`src/rtl/core_pkg.sv`:
```
// Shared core types: funct3 access codes, LSU states, exception causes.
// Also hosts the request-legality check used at LSU acceptance.
package core_pkg;

  localparam logic [2:0] F3_B  = 3'b000;
  localparam logic [2:0] F3_H  = 3'b001;
  localparam logic [2:0] F3_W  = 3'b010;
  localparam logic [2:0] F3_BU = 3'b100;
  localparam logic [2:0] F3_HU = 3'b101;

  typedef enum logic [1:0] {
    IDLE = 2'd0,
    REQ  = 2'd1,
    RESP = 2'd2
  } lsu_state_t;

  localparam logic [1:0] EXC_NONE     = 2'b00;
  localparam logic [1:0] EXC_MISALIGN = 2'b01;
  localparam logic [1:0] EXC_ILLEGAL  = 2'b10;

  typedef struct packed {
    logic        is_store;
    logic [2:0]  funct3;
    logic [31:0] addr;
    logic [31:0] wdata;
    logic [4:0]  rd;
  } lsu_req_t;

  // Illegal funct3 wins over misalignment.
  function automatic logic [1:0] lsu_check(
    input logic       st,
    input logic [2:0] f3,
    input logic [1:0] lo
  );
    logic [1:0] c;
    c = EXC_NONE;
    case (f3)
      F3_B:    c = EXC_NONE;
      F3_H:    c = lo[0] ? EXC_MISALIGN : EXC_NONE;
      F3_W:    c = (lo != 2'b00) ? EXC_MISALIGN : EXC_NONE;
      F3_BU:   c = st ? EXC_ILLEGAL : EXC_NONE;
      F3_HU:   c = st ? EXC_ILLEGAL
                 : (lo[0] ? EXC_MISALIGN : EXC_NONE);
      default: c = EXC_ILLEGAL;
    endcase
    return c;
  endfunction

endpackage

```
`src/rtl/lsu_align.sv`:
```
// Byte-lane logic: store strobes/replication and load extract/extend.
// Purely combinational; fed from the captured request fields.
module lsu_align
  import core_pkg::*;
(
  input  logic [2:0]  funct3,
  input  logic [1:0]  addr_lo,
  input  logic [31:0] store_data,
  input  logic [31:0] rdata,
  output logic [3:0]  wstrb,
  output logic [31:0] wdata,
  output logic [31:0] ldata
);

  logic [7:0]  lbyte;
  logic [15:0] lhalf;
  logic        sx;

  always_comb begin
    lbyte = rdata[{addr_lo, 3'b000} +: 8];
    lhalf = addr_lo[1] ? rdata[31:16] : rdata[15:0];
    sx    = ~funct3[2];
    wstrb = 4'b1111;
    wdata = store_data;
    ldata = rdata;
    case (funct3[1:0])
      2'b00: begin
        wstrb = 4'b0001 << addr_lo;
        wdata = {4{store_data[7:0]}};
        ldata = {{24{lbyte[7] & sx}}, lbyte};
      end
      2'b01: begin
        wstrb = addr_lo[1] ? 4'b1100 : 4'b0011;
        wdata = {2{store_data[15:0]}};
        ldata = {{16{lhalf[15] & sx}}, lhalf};
      end
      default: begin
        wstrb = 4'b1111;
        wdata = store_data;
        ldata = rdata;
      end
    endcase
  end

endmodule

```
`src/rtl/lsu.sv`:
```
// Load/store unit: single outstanding access, IDLE/REQ/RESP FSM.
// Faulting requests never reach memory and report one cycle later.
module lsu
  import core_pkg::*;
(
  input  logic        clk,
  input  logic        rst,
  input  logic        req_valid,
  output logic        req_ready,
  input  logic        is_store,
  input  logic [2:0]  funct3,
  input  logic [31:0] base,
  input  logic [31:0] offset,
  input  logic [31:0] store_data,
  input  logic [4:0]  rd_in,
  output logic        mem_req,
  output logic        mem_we,
  output logic [31:0] mem_addr,
  output logic [3:0]  mem_wstrb,
  output logic [31:0] mem_wdata,
  input  logic        mem_gnt,
  input  logic        mem_rvalid,
  input  logic [31:0] mem_rdata,
  output logic        wb_valid,
  output logic [4:0]  wb_rd,
  output logic [31:0] wb_data,
  output logic        exc_valid,
  output logic [1:0]  exc_cause,
  output logic [31:0] exc_addr
);

  lsu_state_t  state;
  lsu_state_t  state_nxt;
  lsu_req_t    req_q;
  logic        accept;
  logic        in_req;
  logic        st_req;
  logic        rsp;
  logic [31:0] ea;
  logic [1:0]  chk;
  logic [3:0]  al_wstrb;
  logic [31:0] al_wdata;
  logic [31:0] al_ldata;

  assign ea        = base + offset;
  assign chk       = lsu_check(is_store, funct3, ea[1:0]);
  assign req_ready = (state == IDLE);
  assign accept    = req_valid && req_ready;
  assign in_req    = (state == REQ);
  assign st_req    = in_req && req_q.is_store;
  assign rsp       = (state == RESP) && mem_rvalid;

  lsu_align u_align (
    .funct3     (req_q.funct3),
    .addr_lo    (req_q.addr[1:0]),
    .store_data (req_q.wdata),
    .rdata      (mem_rdata),
    .wstrb      (al_wstrb),
    .wdata      (al_wdata),
    .ldata      (al_ldata)
  );

  assign mem_req   = in_req;
  assign mem_we    = st_req;
  assign mem_addr  = in_req ? {req_q.addr[31:2], 2'b00} : '0;
  assign mem_wstrb = st_req ? al_wstrb : 4'b0000;
  assign mem_wdata = st_req ? al_wdata : '0;

  always_ff @(posedge clk or posedge rst) begin
    if (rst) state <= IDLE;
    else     state <= state_nxt;
  end

  always_comb begin
    state_nxt = state;
    unique case (state)
      IDLE:    if (accept && chk == EXC_NONE) state_nxt = REQ;
      REQ:     if (mem_gnt) state_nxt = req_q.is_store ? IDLE : RESP;
      RESP:    if (mem_rvalid) state_nxt = IDLE;
      default: state_nxt = IDLE;
    endcase
  end

  always_ff @(posedge clk or posedge rst) begin
    if (rst) begin
      req_q     <= '0;
      exc_valid <= 1'b0;
      exc_cause <= EXC_NONE;
      exc_addr  <= '0;
      wb_valid  <= 1'b0;
      wb_rd     <= '0;
      wb_data   <= '0;
    end else begin
      exc_valid <= accept && (chk != EXC_NONE);
      wb_valid  <= rsp;
      if (accept) begin
        req_q.is_store <= is_store;
        req_q.funct3   <= funct3;
        req_q.addr     <= ea;
        req_q.wdata    <= store_data;
        req_q.rd       <= rd_in;
      end
      if (accept && chk != EXC_NONE) begin
        exc_cause <= chk;
        exc_addr  <= ea;
      end
      if (rsp) begin
        wb_rd   <= req_q.rd;
        wb_data <= al_ldata;
      end
    end
  end

endmodule

```
`config.mk`:
```
export PLATFORM = asap7
export DESIGN_NAME = lsu
export DESIGN_NICKNAME = d
export VERILOG_FILES = /design/src/rtl/core_pkg.sv /design/src/rtl/lsu_align.sv /design/src/rtl/lsu.sv
export SDC_FILE = /design/constraint.sdc
export NUM_CORES = 1
export LEC_CHECK = 0
export BUFFER_PORTS_ARGS = -buffer_cell BUFx2_ASAP7_75t_R
export CELL_PAD_IN_SITES_DETAIL_PLACEMENT = 1
export CELL_PAD_IN_SITES_GLOBAL_PLACEMENT = 2
export CORE_MARGIN = 2
export CORE_UTILIZATION = 35
export CORNER = WC
export DETAILED_ROUTE_END_ITERATION = 8
export PLACE_DENSITY = 0.9
export RECOVER_POWER = 100
export SLEW_MARGIN = 30
export SYNTH_ARGS = -nofsm -noshare
export SYNTH_HDL_FRONTEND = slang
export SYNTH_SLANG_ARGS = --single-unit
```
`constraint.sdc`:
```
# times in ps, capacitances in fF
create_clock -name clk -period 860 [get_ports clk]
set_input_delay 43 -clock clk [delete_from_list [all_inputs] [get_ports clk]]
set_output_delay 43 -clock clk [all_outputs]
set_load 2 [all_outputs]
```
==> run metrics, run 1 <==
maximum number of pins on one net before global-route repair=60; area of the mapped netlist=147 µm²; Mapped Avg Cell Area=0.137 µm²; hold crit path type=in -> reg; FF-to-FF setup slack=104 ps; FF-to-FF End=req_q[2]; detailed-routing iteration count for the pre-antenna-repair pass=6; Clock H-tree levels=4; Crit-path slowest cell=BUFx2; Hold EP=wb_data[15]; DRC Markers=0; hold buffer count at CTS=202; area share of the largest cell type after synthesis=38.2%; number of hold violations in the final report=0; Initial DRC Count=260; unrepaired setup endpoints after global routing=false; total congestion overflow=0; final net count=1817; cell type with the highest aggregate area in the netlist=DFFASRHQNx1; crit path time final=between 700 and 800 ps; placed wire-length estimate after detailed placement=3.59 mm; Critical R2R Launch=state[1]; violated checks=slew limit; power per standard cell area=4140 mW/mm²; warnings from Yosys=1; maximum achievable frequency=1320 MHz; number of cells on the worst reg-to-reg path=7; starting utilization of the core area=35.5%; via density per instance=slightly below 7; routed length per placed instance=2.54 µm; Max Cap Violations=0; clk buf depth=2; startpoint of the tightest hold check path=mem_rdata[15]; Setup Total Neg Slack=0 ps; DRT antenna net count=0; result of the run=finished with violations; boundary pin count=286; Layout fillers=2897; vias in the first global route=12100; Max-slew headroom=-17.7%; final standard cell area without fillers=approximately 200 µm²; clock-pin slew on the worst setup and hold paths=roughly 26 ps; TritonCTS clock tree=built; weighted congestion reported at the end of routability-driven placement=0.564; total cell area at the placement stage=174 µm²; height of the die=24.5 µm; leakage power figure=1940 nW; Slew Limit Fails=111; Hold Path Depth=5; # clock sinks=148; fraction of final layout cells with drive strength greater than 1=between 50% and 60%; cts bufs inserted=17; largest fanout of any net on the critical path=31; peak per-stage delay on the critical path=137 ps; die width=roughly 24 µm; Primary FF master, synth=DFFASRHQNx1; quantity of I/O buffers inserted on ports=283; kind of start point of the critical path=register; post-layout util=approximately 47%; Post-CTS Setup Inserts=0; # resized after CTS=0; first-pass GRT wire length=6.94 mm; clock network latency to the later pin of the worst-skew pair=about 130 ps; crit share post-route=between 80% and 90%; number of instances in the synthesized netlist=1076; number of antenna repair diodes=0; Finish-stage setup viols=0; total global routing track utilization=9.20%; cell breakdown of the critical path=AND2x2, NAND2x1, BUFx2, BUFx2, BUFx2, OA21x2, BUFx2; asr flop ratio synth=100%; Via Count=12700; area of the die=600 µm²; peak ir drop on the vdd network=1.63 mV; CTS root buf=BUFx4; worst setup skew after layout=7.03 ps; post-synthesis sequential area ratio=roughly two fifths; CORE AREA=roughly 410 µm²; dominant cells by area after synthesis=DFFASRHQNx1 38%, OA21x2 7.2%, NAND2x1 7.1%, XOR2x2 5.1%, AO21x1 4.7%; critical path class=reg -> reg; number of distinct standard cells referenced by the synthesized netlist=45; endpoint class of the critical path=register; Synth Register Bits=148; site row count=75; most numerous cell on the critical path=BUFx2; critical path data arrival time=853 ps; actual slew at the worst max-slew pin=377 ps; Data required, critical path=957 ps; Total Wirelength=4.66 mm; Pwr Total=slightly above 800 µW; area growth from synthesis to layout=32.3%
[state kept, by name, summed over array words and instances, names as in the netlist]
name       count
state          2
wb_valid       1
wb_data       32
exc_addr      32
wb_rd          5
req_q         73
exc_cause      2
exc_valid      1
[worst max-delay path, delay by kind of cell, from the launching register on]
family / cells / cell delay, ps
buf+inv: 4 / 406
flops: 1 / 121
simple gates: 2 / 110
compound gates: 1 / 66
[Yosys cell counts (8+ instances only)]
cell type,instances
DFFASRHQNx1,148
NAND2x1,120
OA21x2,104
INVx1,101
AO21x1,79
AND2x2,76
BUFx2,68
NOR2x1,48
XOR2x2,47
OA211x2,43
OR2x2,36
AND3x1,30
MAJx2,25
AOI22x1,22
AO221x1,18
AOI211x1,14
OR4x1,12
AND4x1,11
AOI21x1,8
[cells in the final DEF, fill, tap and decap left out, types with 8 or more instances in the layout]
master,instances
NAND2x1,121
MAJx2,25
AOI22x1,22
AO21x1,79
OR2x2,36
XOR2x2,47
OA21x2,104
BUFx2,507
AO221x1,18
OA211x2,43
OR4x1,12
NOR2x1,48
AOI21x1,8
DFFASRHQNx1,148
BUFx10,16
AND4x1,11
INVx1,101
AND3x1,30
AOI211x1,14
TIEHIx1,148
AND2x2,76
[power breakdown]
group | total [mW] | internal [mW] | switching, mW
clock | 0.148 | 0.0756 | 0.0728
combinational | 0.373 | 0.188 | 0.183
sequential | 0.284 | 0.241 | 0.0431
total | 0.806 | 0.505 | 0.299
[worst max path at each step]
stage | startpoint | end | slack (ps) | depth (start not counted)
floorplan | rst | exc_addr[0] | 110 | 1
global placement | base[0] | exc_addr[24] | 229 | 12
detailed placement | base[0] | exc_addr[24] | 211 | 12
CTS | req_q[70] | mem_wdata[23] | 124 | 5
global route | state[1] | req_q[2] | 68 | 7
finish | state[1] | req_q[2] | 104 | 7
[metrics by stage]
step | hold slack, ps | instances | worst slack (ps)
global route | 0.00840 | 1837 | 68.0
detailed placement | 64.0 | 1597 | 211
global placement | 63.3 | 1591 | 229
floorplan | 34.0 | 1224 | 110
CTS | 0.278 | 1831 | 124
finish | 9.55 | 1837 | 104
[metal layers]
metal	up-vias	GRT usage, %	part of all wire, %	wire length, µm
M1	4709	-	-	-
M6	0	0	0	0
M5	0	2.83	4.4	207
M7	-	0	0	0
M2	7122	20.1	36	1700
M4	158	3.09	11	497
M3	757	18.8	48	2260
[area by class of cell]
cell class	count	area [µm²]	share of cell area, %
Timing Repair Buffer	510	37.3	19.2
Tie cell	150	6.56	3.37
Inverter	102	4.48	2.30
Multi-Input combinational cell	745	79.8	41.1
Clock inverter	14	2.29	1.18
Tap cell	150	4.37	2.25
Sequential cell	148	56.1	28.9
Clock buffer	18	3.54	1.82
[cell families after synthesis]
group | synth area share [%]
compound gates | 25.4
xor+xnor | 5.68
fa+ha+maj | 2.37
buf+inv | 7.37
flops | 38.2
other cells | 0.0595
simple gates | 20.9
Power figures use the tool's default switching activity.
==> run 2: changes to the inputs <==
--- a/config.mk
+++ b/config.mk
@@ -17,4 +17,7 @@
 export SLEW_MARGIN = 30
 export SYNTH_ARGS = -nofsm -noshare
 export SYNTH_HDL_FRONTEND = slang
+export SYNTH_HIERARCHICAL = 1
+export SYNTH_MINIMUM_KEEP_SIZE = 0
 export SYNTH_SLANG_ARGS = --single-unit
+export TNS_END_PERCENT = 5
==> run 2 against run 1 <==
The flow still finishes with violations (slew limit). Cell count increased by 4.6%. Area after synthesis increased by 4.4%. Total power increased by 7.7%. Final area increased by 3.2%. Clock power about the same. Maximum frequency increased by 10%. Clock skew increased by 0.52 ps. Sequential power decreased by 5%. Critical path type unchanged.
==> run metrics, run 2 <==
TritonCTS clock tree=built (unchanged); total congestion overflow=0 (unchanged); actual slew at the worst max-slew pin=483 ps (was 377 ps); vias in the first global route=12700 (was 12100); leakage power figure=2080 nW (was 1940 nW); critical path class=reg -> reg (unchanged); DRT antenna net count=0 (unchanged); peak per-stage delay on the critical path=177 ps (was 137 ps); combinational family with the most area after synthesis=compound AO/OA/AOI/OAI gates (unchanged); Initial DRC Count=271 (was 260); crit share post-route=79.9% (was 87.9%); kind of start point of the critical path=register (unchanged); startpoint of the tightest hold check path=base[26] (was mem_rdata[15]); first-pass GRT wire length=7.30 mm (was 6.94 mm); most numerous cell on the critical path=BUFx2 (unchanged); most common cell after layout, fill and taps aside=BUFx2 (unchanged); Setup Total Neg Slack=0 ps (unchanged); power per standard cell area=4330 mW/mm² (was 4140 mW/mm²); die width=24.9 µm (was 24.5 µm); Critical R2R Launch=state[0] (was state[1]); violated checks=slew limit (unchanged); Finish-stage setup viols=0 (unchanged); Data required, critical path=955 ps (was 957 ps); cell type with the highest aggregate area in the netlist=DFFASRHQNx1 (unchanged); Synth Register Bits=148 (unchanged); Max-slew headroom=-50.8% (was -17.7%); DRC Markers=0 (unchanged); Slew Limit Fails=44 (was 111); post-synthesis share of cell area spent on and, or, nand and nor gates=22.6% (was 20.9%); Total Wirelength=4.94 mm (was 4.66 mm); result of the run=finished with violations (unchanged); crit path time final=687 ps (was 756 ps); cts bufs inserted=17 (unchanged); critical path data arrival time=782 ps (was 853 ps); Hold Path Depth=4 (was 5); clk buf depth=2 (unchanged); height of the die=24.9 µm (was 24.5 µm); quantity of I/O buffers inserted on ports=283 (unchanged); largest reg by FF count=req_q (unchanged); most used cells in the layout excluding fill and tap cells=498 x BUFx2, 148 x DFFASRHQNx1, 148 x TIEHIx1 (was 507 x BUFx2, 148 x DFFASRHQNx1, 148 x TIEHIx1); area of the die=622 µm² (was 600 µm²); largest fanout of any net on the critical path=41 (was 31); post-synthesis sequential area ratio=36.6% (was 38.2%); peak ir drop on the vdd network=2.36 mV (was 1.63 mV); Mapped Avg Cell Area=0.132 µm² (was 0.137 µm²); number of hold violations in the final report=0 (unchanged); maximum achievable frequency=1460 MHz (was 1320 MHz); area of the mapped netlist=153 µm² (was 147 µm²); area share of the largest cell type after synthesis=36.6% (was 38.2%); CORE AREA=428 µm² (was 413 µm²); number of antenna repair diodes=0 (unchanged); # clock sinks=148 (unchanged); via density per instance=6.88 (was 6.94); Via Count=13200 (was 12700); weighted congestion reported at the end of routability-driven placement=0.572 (was 0.564); cell types with the highest counts after synthesis=148 x DFFASRHQNx1, 147 x AND2x2, 147 x OA21x2 (was 148 x DFFASRHQNx1, 120 x NAND2x1, 104 x OA21x2); detailed-routing iteration count for the pre-antenna-repair pass=4 (was 6); asr flop ratio synth=100% (unchanged); FF-to-FF End=req_q[55] (was req_q[2]); Post-CTS Setup Inserts=0 (unchanged); Bufs and invs on worst path=3 (was 4); number of distinct standard cells referenced by the synthesized netlist=44 (was 45); clock-pin slew on the worst setup and hold paths=24 ps (was 26 ps); post-synthesis xor/xnor area fraction=5.44% (was 5.68%); fraction of final layout cells with drive strength greater than 1=59.9% (was 53.5%); Max Cap Violations=0 (unchanged); flip-flop count of the largest register, all copies and words added=73 (unchanged); final net count=1900 (was 1817); site row count=76 (was 75); starting utilization of the core area=35.9% (was 35.5%); total global routing track utilization=9.41% (was 9.20%); worst setup skew after layout=7.55 ps (was 7.03 ps); Hold EP=req_q[63] (was wb_data[15]); adder and majority cell fraction of the synthesized area=2.27% (was 2.37%); FF-to-FF setup slack=173 ps (was 104 ps); most used standard cell by instance count after synthesis=DFFASRHQNx1 (unchanged); cell breakdown of the critical path=AND2x2, NAND2x1, BUFx2, BUFx2, BUFx16f, OR2x2, AOI211x1, AOI221x1 (was AND2x2, NAND2x1, BUFx2, BUFx2, BUFx2, OA21x2, BUFx2); endpoint class of the critical path=register (unchanged); number of cells on the worst reg-to-reg path=8 (was 7); hold slack=10.2 ps (was 9.55 ps); Clock H-tree levels=4 (unchanged); placed wire-length estimate after detailed placement=3.67 mm (was 3.59 mm); kind of cell adding the most delay to the critical path=buffers and inverters (unchanged); hold buffer count at CTS=185 (was 202); boundary pin count=286 (unchanged); warnings from Yosys=33 (was 1); CTS root buf=BUFx4 (unchanged); biggest regs=req_q: 73 flops, exc_addr: 32 flops, wb_data: 32 flops (unchanged); Crit-path slowest cell=BUFx2 (unchanged); area growth from synthesis to layout=30.8% (was 32.3%); dominant cells by area after synthesis=DFFASRHQNx1 37%, OA21x2 9.8%, AND2x2 8.4%, AO21x1 6.3%, OR2x2 6.0% (was DFFASRHQNx1 38%, OA21x2 7.2%, NAND2x1 7.1%, XOR2x2 5.1%, AO21x1 4.7%); unrepaired setup endpoints after global routing=false (unchanged); hold crit path type=in -> reg (unchanged); routed length per placed instance=2.57 µm (was 2.54 µm); maximum number of pins on one net before global-route repair=62 (was 60); # resized after CTS=0 (unchanged); fraction of the mapped netlist area in compound gates=26.2% (was 25.4%); clock network latency to the later pin of the worst-skew pair=132 ps (was 129 ps); number of instances in the synthesized netlist=1159 (was 1076); Primary FF master, synth=DFFASRHQNx1 (unchanged)
==> run 2: changes by cell type in the layout (fill, tap and decap cells not counted), sizes merged, moves of 7 or more <==
cell | previous run | this run
INV | 112 | 136
AOI211 | 14 | 7
OA211 | 43 | 17
AND3 | 32 | 20
OR2 | 36 | 106
NAND2 | 121 | 41
OR4 | 12 | 4
BUF | 528 | 518
OA21 | 104 | 147
AND2 | 76 | 147
AO21 | 80 | 111
AOI22 | 22 | 3
==> run 2: where the power goes <==
part | total [mW] | internal [mW] | leakage [nW] | switching, mW
combinational | 0.451 | 0.238 | 1610 | 0.212
clock | 0.146 | 0.0785 | 94.4 | 0.0677
sequential | 0.270 | 0.242 | 381 | 0.0281
==> run 2: metrics by stage <==
step / utilization, % / setup WS [ps] / cell area (µm²) / std cells / power [mW]
6_report: 46.9 / 173 / 201 / 1922 / 0.868
3_5_place_dp: 42.7 / 214 / 183 / 1693 / 0.701
3_3_place_gp: 42.3 / 219 / 181 / 1687 / 0.692
4_1_cts: 47.0 / 222 / 201 / 1910 / 0.873
2_1_floorplan: - / 110 / 160 / 1307 / 0.593
5_1_grt: 46.9 / 141 / 201 / 1922 / 0.903
==> run 2: cells by family (layout without fill, tap and decap cells) <==
group | Yosys count | in the layout
adder cells (fa/ha/maj) | 26 | 26
flip-flops | 148 | 148
AND/OR/NAND/NOR | 388 | 388
XOR/XNOR | 52 | 52
AO/OA/AOI/OAI | 352 | 352
buffers and inverters | 191 | 654
other | 2 | 150
==> run 2: cell type report <==
cell class / instances / area (µm²)
Multi-Input combinational cell: 818 / 86.8
Timing Repair Buffer: 497 / 36.5
Clock inverter: 11 / 0.919
Tap cell: 152 / 4.43
Sequential cell: 148 / 56.1
Tie cell: 150 / 6.56
Clock buffer: 21 / 3.92
Fill cell: 2983 / 227
Inverter: 125 / 5.51
==> run 2: per-layer routing <==
| layer | global-route usage [%] | wire (µm) |
|---|---|---|
| M7 | 0 | 0 |
| M4 | 4.79 | 658 |
| M5 | 3.24 | 249 |
| M2 | 20.1 | 1760 |
| M3 | 18.1 | 2270 |
| M6 | 0 | 0 |
==> run 2: tightest hold or removal path, delay by kind of cell <==
kind	cells	cell delay, ps
buffers and inverters	1	25
AO/OA/AOI/OAI	1	21
AND/OR/NAND/NOR	1	20
XOR/XNOR	1	53
==> run 2: how the worst max path moves through the flow <==
stage / from / to / slack [ps] / cells past startpoint
5_1_grt: state[0] / req_q[55] / 141 / 8
3_3_place_gp: offset[0] / exc_addr[29] / 219 / 12
6_report: state[0] / req_q[55] / 173 / 8
3_5_place_dp: offset[0] / exc_addr[18] / 214 / 12
4_1_cts: state[1] / mem_addr[24] / 222 / 5
2_1_floorplan: rst / exc_addr[0] / 110 / 1
==> run 3: changes to the inputs <==
--- a/config.mk
+++ b/config.mk
@@ -5,14 +5,15 @@
 export SDC_FILE = /design/constraint.sdc
 export NUM_CORES = 1
 export LEC_CHECK = 0
+export ABC_AREA = 1
 export BUFFER_PORTS_ARGS = -buffer_cell BUFx2_ASAP7_75t_R
 export CELL_PAD_IN_SITES_DETAIL_PLACEMENT = 1
 export CELL_PAD_IN_SITES_GLOBAL_PLACEMENT = 2
 export CORE_MARGIN = 2
-export CORE_UTILIZATION = 35
+export CORE_UTILIZATION = 32
 export CORNER = WC
 export DETAILED_ROUTE_END_ITERATION = 8
-export PLACE_DENSITY = 0.9
+export PLACE_DENSITY = 0.88
 export RECOVER_POWER = 100
 export SLEW_MARGIN = 30
 export SYNTH_ARGS = -nofsm -noshare
==> constraint.sdc (replaced) <==
# times in ps, capacitances in fF
create_clock -name clk -period 565 [get_ports clk]
set_input_delay 28.25 -clock clk [delete_from_list [all_inputs] [get_ports clk]]
set_output_delay 28.25 -clock clk [all_outputs]
set_load 2 [all_outputs]
==> run 3 against run 2 <==
The flow still finishes with violations (slew limit). Register-to-register slack got worse by 140 ps. Sequential cell count stayed put. Clock skew up 1.7 ps. Critical path depth shrank 3. Utilization is 5.2 points lower. Sequential share of layout area fell by 2.1 points. Worst setup slack worse by 160 ps. Die area increased by 17%. Non-clock buffer count is 23 lower. Total power up 60%.
==> run metrics, run 3 <==
area of the die=727 µm² (was 622 µm²); quantity of I/O buffers inserted on ports=283 (unchanged); Via Count=13900 (was 13200); most used cells in the layout excluding fill and tap cells=468 x BUFx2, 229 x INVx1, 221 x NOR2x1 (was 498 x BUFx2, 148 x DFFASRHQNx1, 148 x TIEHIx1); Setup Total Neg Slack=0 ps (unchanged); cell type with the highest aggregate area in the netlist=DFFASRHQNx1 (unchanged); Slew Limit Fails=125 (was 44); biggest regs=req_q: 73 flops, exc_addr: 32 flops, wb_data: 32 flops (unchanged); most used standard cell by instance count after synthesis=INVx1 (was DFFASRHQNx1); total cell area at the placement stage=198 µm² (was 183 µm²); Combinational Power Share=48.4% (was 52.0%); maximum achievable frequency=about 1800 MHz; height of the die=27.0 µm (was 24.9 µm); most common cell after layout, fill and taps aside=BUFx2 (unchanged); worst setup skew after layout=9.24 ps (was 7.55 ps); weighted congestion reported at the end of routability-driven placement=0.579 (was 0.572); Total Wirelength=5.18 mm (was 4.94 mm); hold crit path type=in -> reg (unchanged); crit path time final=549 ps; first-pass GRT wire length=7.84 mm (was 7.30 mm); Finish-stage setup viols=0 (unchanged); site row count=84 (was 76); cell internal power dissipation=848 µW (was 558 µW); portion of total power attributed to sequential cells=29.9% (was 31.1%); number of hold violations in the final report=0 (unchanged); boundary pin count=286 (unchanged); maximum number of pins on one net before global-route repair=71 (was 62); endpoint class of the critical path=output port (was register); switching component of the power=538 µW (was 307 µW); number of distinct standard cells referenced by the synthesized netlist=39 (was 44); Pwr Total=1.39 mW (was 868 µW); cts bufs inserted=17 (unchanged); M3 wire len=2.52 mm (was 2.27 mm); total congestion overflow=0 (unchanged); via density per instance=6.44 (was 6.88); dominant cells by area after synthesis=DFFASRHQNx1 33%, NOR2x1 11%, NAND2x1 7.5%, AO21x1 6.9%, AOI21x1 6.2% (was DFFASRHQNx1 37%, OA21x2 9.8%, AND2x2 8.4%, AO21x1 6.3%, OR2x2 6.0%); clock-pin slew on the worst setup and hold paths=19 ps (was 24 ps); largest reg by FF count=req_q (unchanged); clk buf depth=2 (unchanged); area share of the largest cell type after synthesis=33.3% (was 36.6%); die width=27.0 µm (was 24.9 µm); TritonCTS clock tree=built (unchanged); critical path class=reg -> out (was reg -> reg); cell types with the highest counts after synthesis=236 x INVx1, 221 x NOR2x1, 148 x DFFASRHQNx1 (was 148 x DFFASRHQNx1, 147 x AND2x2, 147 x OA21x2); crit share post-route=97.1%; peak ir drop on the vdd network=2.65 mV (was 2.36 mV); CORE AREA=519 µm² (was 428 µm²); routed length per placed instance=2.40 µm (was 2.57 µm); starting utilization of the core area=32.5% (was 35.9%); kind of start point of the critical path=register (unchanged); number of placed cells counting well taps=1954 (was 1693); Primary FF master, synth=DFFASRHQNx1 (unchanged); total global routing track utilization=8.54% (was 9.41%); number of instances in the synthesized netlist=1403 (was 1159); critical path data arrival time=520 ps (was 782 ps); CTS root buf=BUFx8 (was BUFx4); largest fanout of any net on the critical path=10 (was 41); Mapped Avg Cell Area=0.120 µm² (was 0.132 µm²); Final Non-Filler Cells=2155 (was 1922); asr flop ratio synth=100% (unchanged); actual slew at the worst max-slew pin=503 ps (was 483 ps); # clock sinks=148 (unchanged); Synth Register Bits=148 (unchanged); Layout fillers=3510 (was 2983); post-synthesis sequential area ratio=33.3% (was 36.6%); result of the run=finished with violations (unchanged); Max Cap Violations=0 (unchanged); area growth from synthesis to layout=28.5% (was 30.8%); clock network latency to the later pin of the worst-skew pair=115 ps (was 132 ps); violated checks=slew limit (unchanged); placed wire-length estimate after detailed placement=4.13 mm (was 3.67 mm); final net count=2118 (was 1900); fraction of final layout cells with drive strength greater than 1=33.5% (was 59.9%); number of antenna repair diodes=0 (unchanged); final standard cell area without fillers=217 µm² (was 201 µm²); power per standard cell area=6400 mW/mm² (was 4330 mW/mm²); Max-slew headroom=-57.1% (was -50.8%); switching fraction of total power=38.7% (was 35.4%); detailed-routing iteration count for the pre-antenna-repair pass=4 (unchanged); detailed-routing wirelength on M2=1.95 mm (was 1.76 mm); Clock H-tree levels=4 (unchanged); unrepaired setup endpoints after global routing=true (was false); Initial DRC Count=225 (was 271); vias in the first global route=13600 (was 12700); Clock power frac=21.7% (was 16.9%); Data required, critical path=537 ps (was 955 ps); DRT antenna net count=0 (unchanged); wire length on M4=558 µm (was 658 µm); flip-flop count of the largest register, all copies and words added=73 (unchanged); DRC Markers=0 (unchanged); area of the mapped netlist=169 µm² (was 153 µm²); warnings from Yosys=33 (unchanged); leakage power figure=2140 nW (was 2080 nW)
## run 3: changes by cell type after synthesis, sizes merged, moves of 15 or more
cell | before | now
NAND3 | 1 | 16
OA21 | 147 | 13
AND3 | 20 | 72
OA211 | 17 | 1
AOI21 | 4 | 90
OR2 | 106 | 6
NAND2 | 41 | 149
NOR2 | 51 | 223
AO21 | 111 | 135
OAI21 | 2 | 90
MAJ | 25 | 0
AND2 | 147 | 36
INV | 125 | 245
## run 3: cells by family (layout without fill, tap and decap cells)
family	after synthesis	after routing	synth area share [%]
AND/OR/NAND/NOR	515	515	27.9
flip-flops	148	148	33.3
buffers and inverters	314	750	9.60
other	2	150	0.0518
adder cells (fa/ha/maj)	1	1	0.121
AO/OA/AOI/OAI	351	351	22.3
XOR/XNOR	72	72	6.85
## run 3: routing by layer
metal | track usage (%) | up-vias | part of all wire (%)
M7 | 0 | - | 0
M6 | 0 | 0 | 0
M5 | 2.00 | 0 | 2.8
M4 | 3.46 | 136 | 11
M3 | 17.5 | 738 | 49
M2 | 18.5 | 7635 | 38
M1 | - | 5378 | -
## run 3: stage by stage
stage	hold slack (ps)	utilization, %	setup WS [ps]
6_report	6.71	41.8	16.3
5_1_grt	1.58	41.8	-1.66
4_1_cts	0.183	41.7	8.01
3_5_place_dp	65.3	38.0	25.1
3_3_place_gp	64.7	38.0	37.3
2_1_floorplan	38.9	-	143
## run 3: path summary, 6_finish.rpt
check	from	to	slack, ps	cells past startpoint
hold / removal	mem_rdata[10]	wb_data[10]	7	5
hold reg to reg	req_q[58]	req_q[58]	102	3
min in group asynchronous	rst	wb_data[29]	102	4
max in group asynchronous	rst	req_q[32]	101	5
setup / recovery	req_q[38]	mem_wstrb[0]	16	5
setup reg to reg	state[0]	req_q[1]	32	6
## run 3: critical path: stages (launching register included)
cell and delay [ps]:
DFFASRHQNx1 113, INVx1 82, OA21x2 86, NAND2x2 48, AND3x1 39, BUFx2 34
## run 3: what timing repair did
item | in CTS | in global routing
hold buffers | 164 | 0
endpoints found under the hold margin | 144 | 0
setup buffers | 0 | 1
setup endpoints to repair | 18 | 6
resized for setup | 6 | 0
pin swaps | 0 | 1
## run 3: power groups by stage
stage	registers (mW)	clock network (mW)	logic, mW
floorplan	0.412	0	0.486
global placement	0.417	0	0.636
detailed placement	0.418	0	0.642
CTS	0.415	0.305	0.674
global route	0.421	0.314	0.712
finish	0.416	0.301	0.672
## run 3: layout make-up
class	count	area [µm²]	share of cell area (%)
multi-input cells	939	96.2	44.4
repair buffers	474	35.0	16.1
tie cells	150	6.56	3.03
clock inverters	6	0.481	0.222
flip-flops and latches	148	56.1	25.9
inverters	245	11.0	5.08
well taps	168	4.90	2.26
clock buffers	25	6.52	3.01
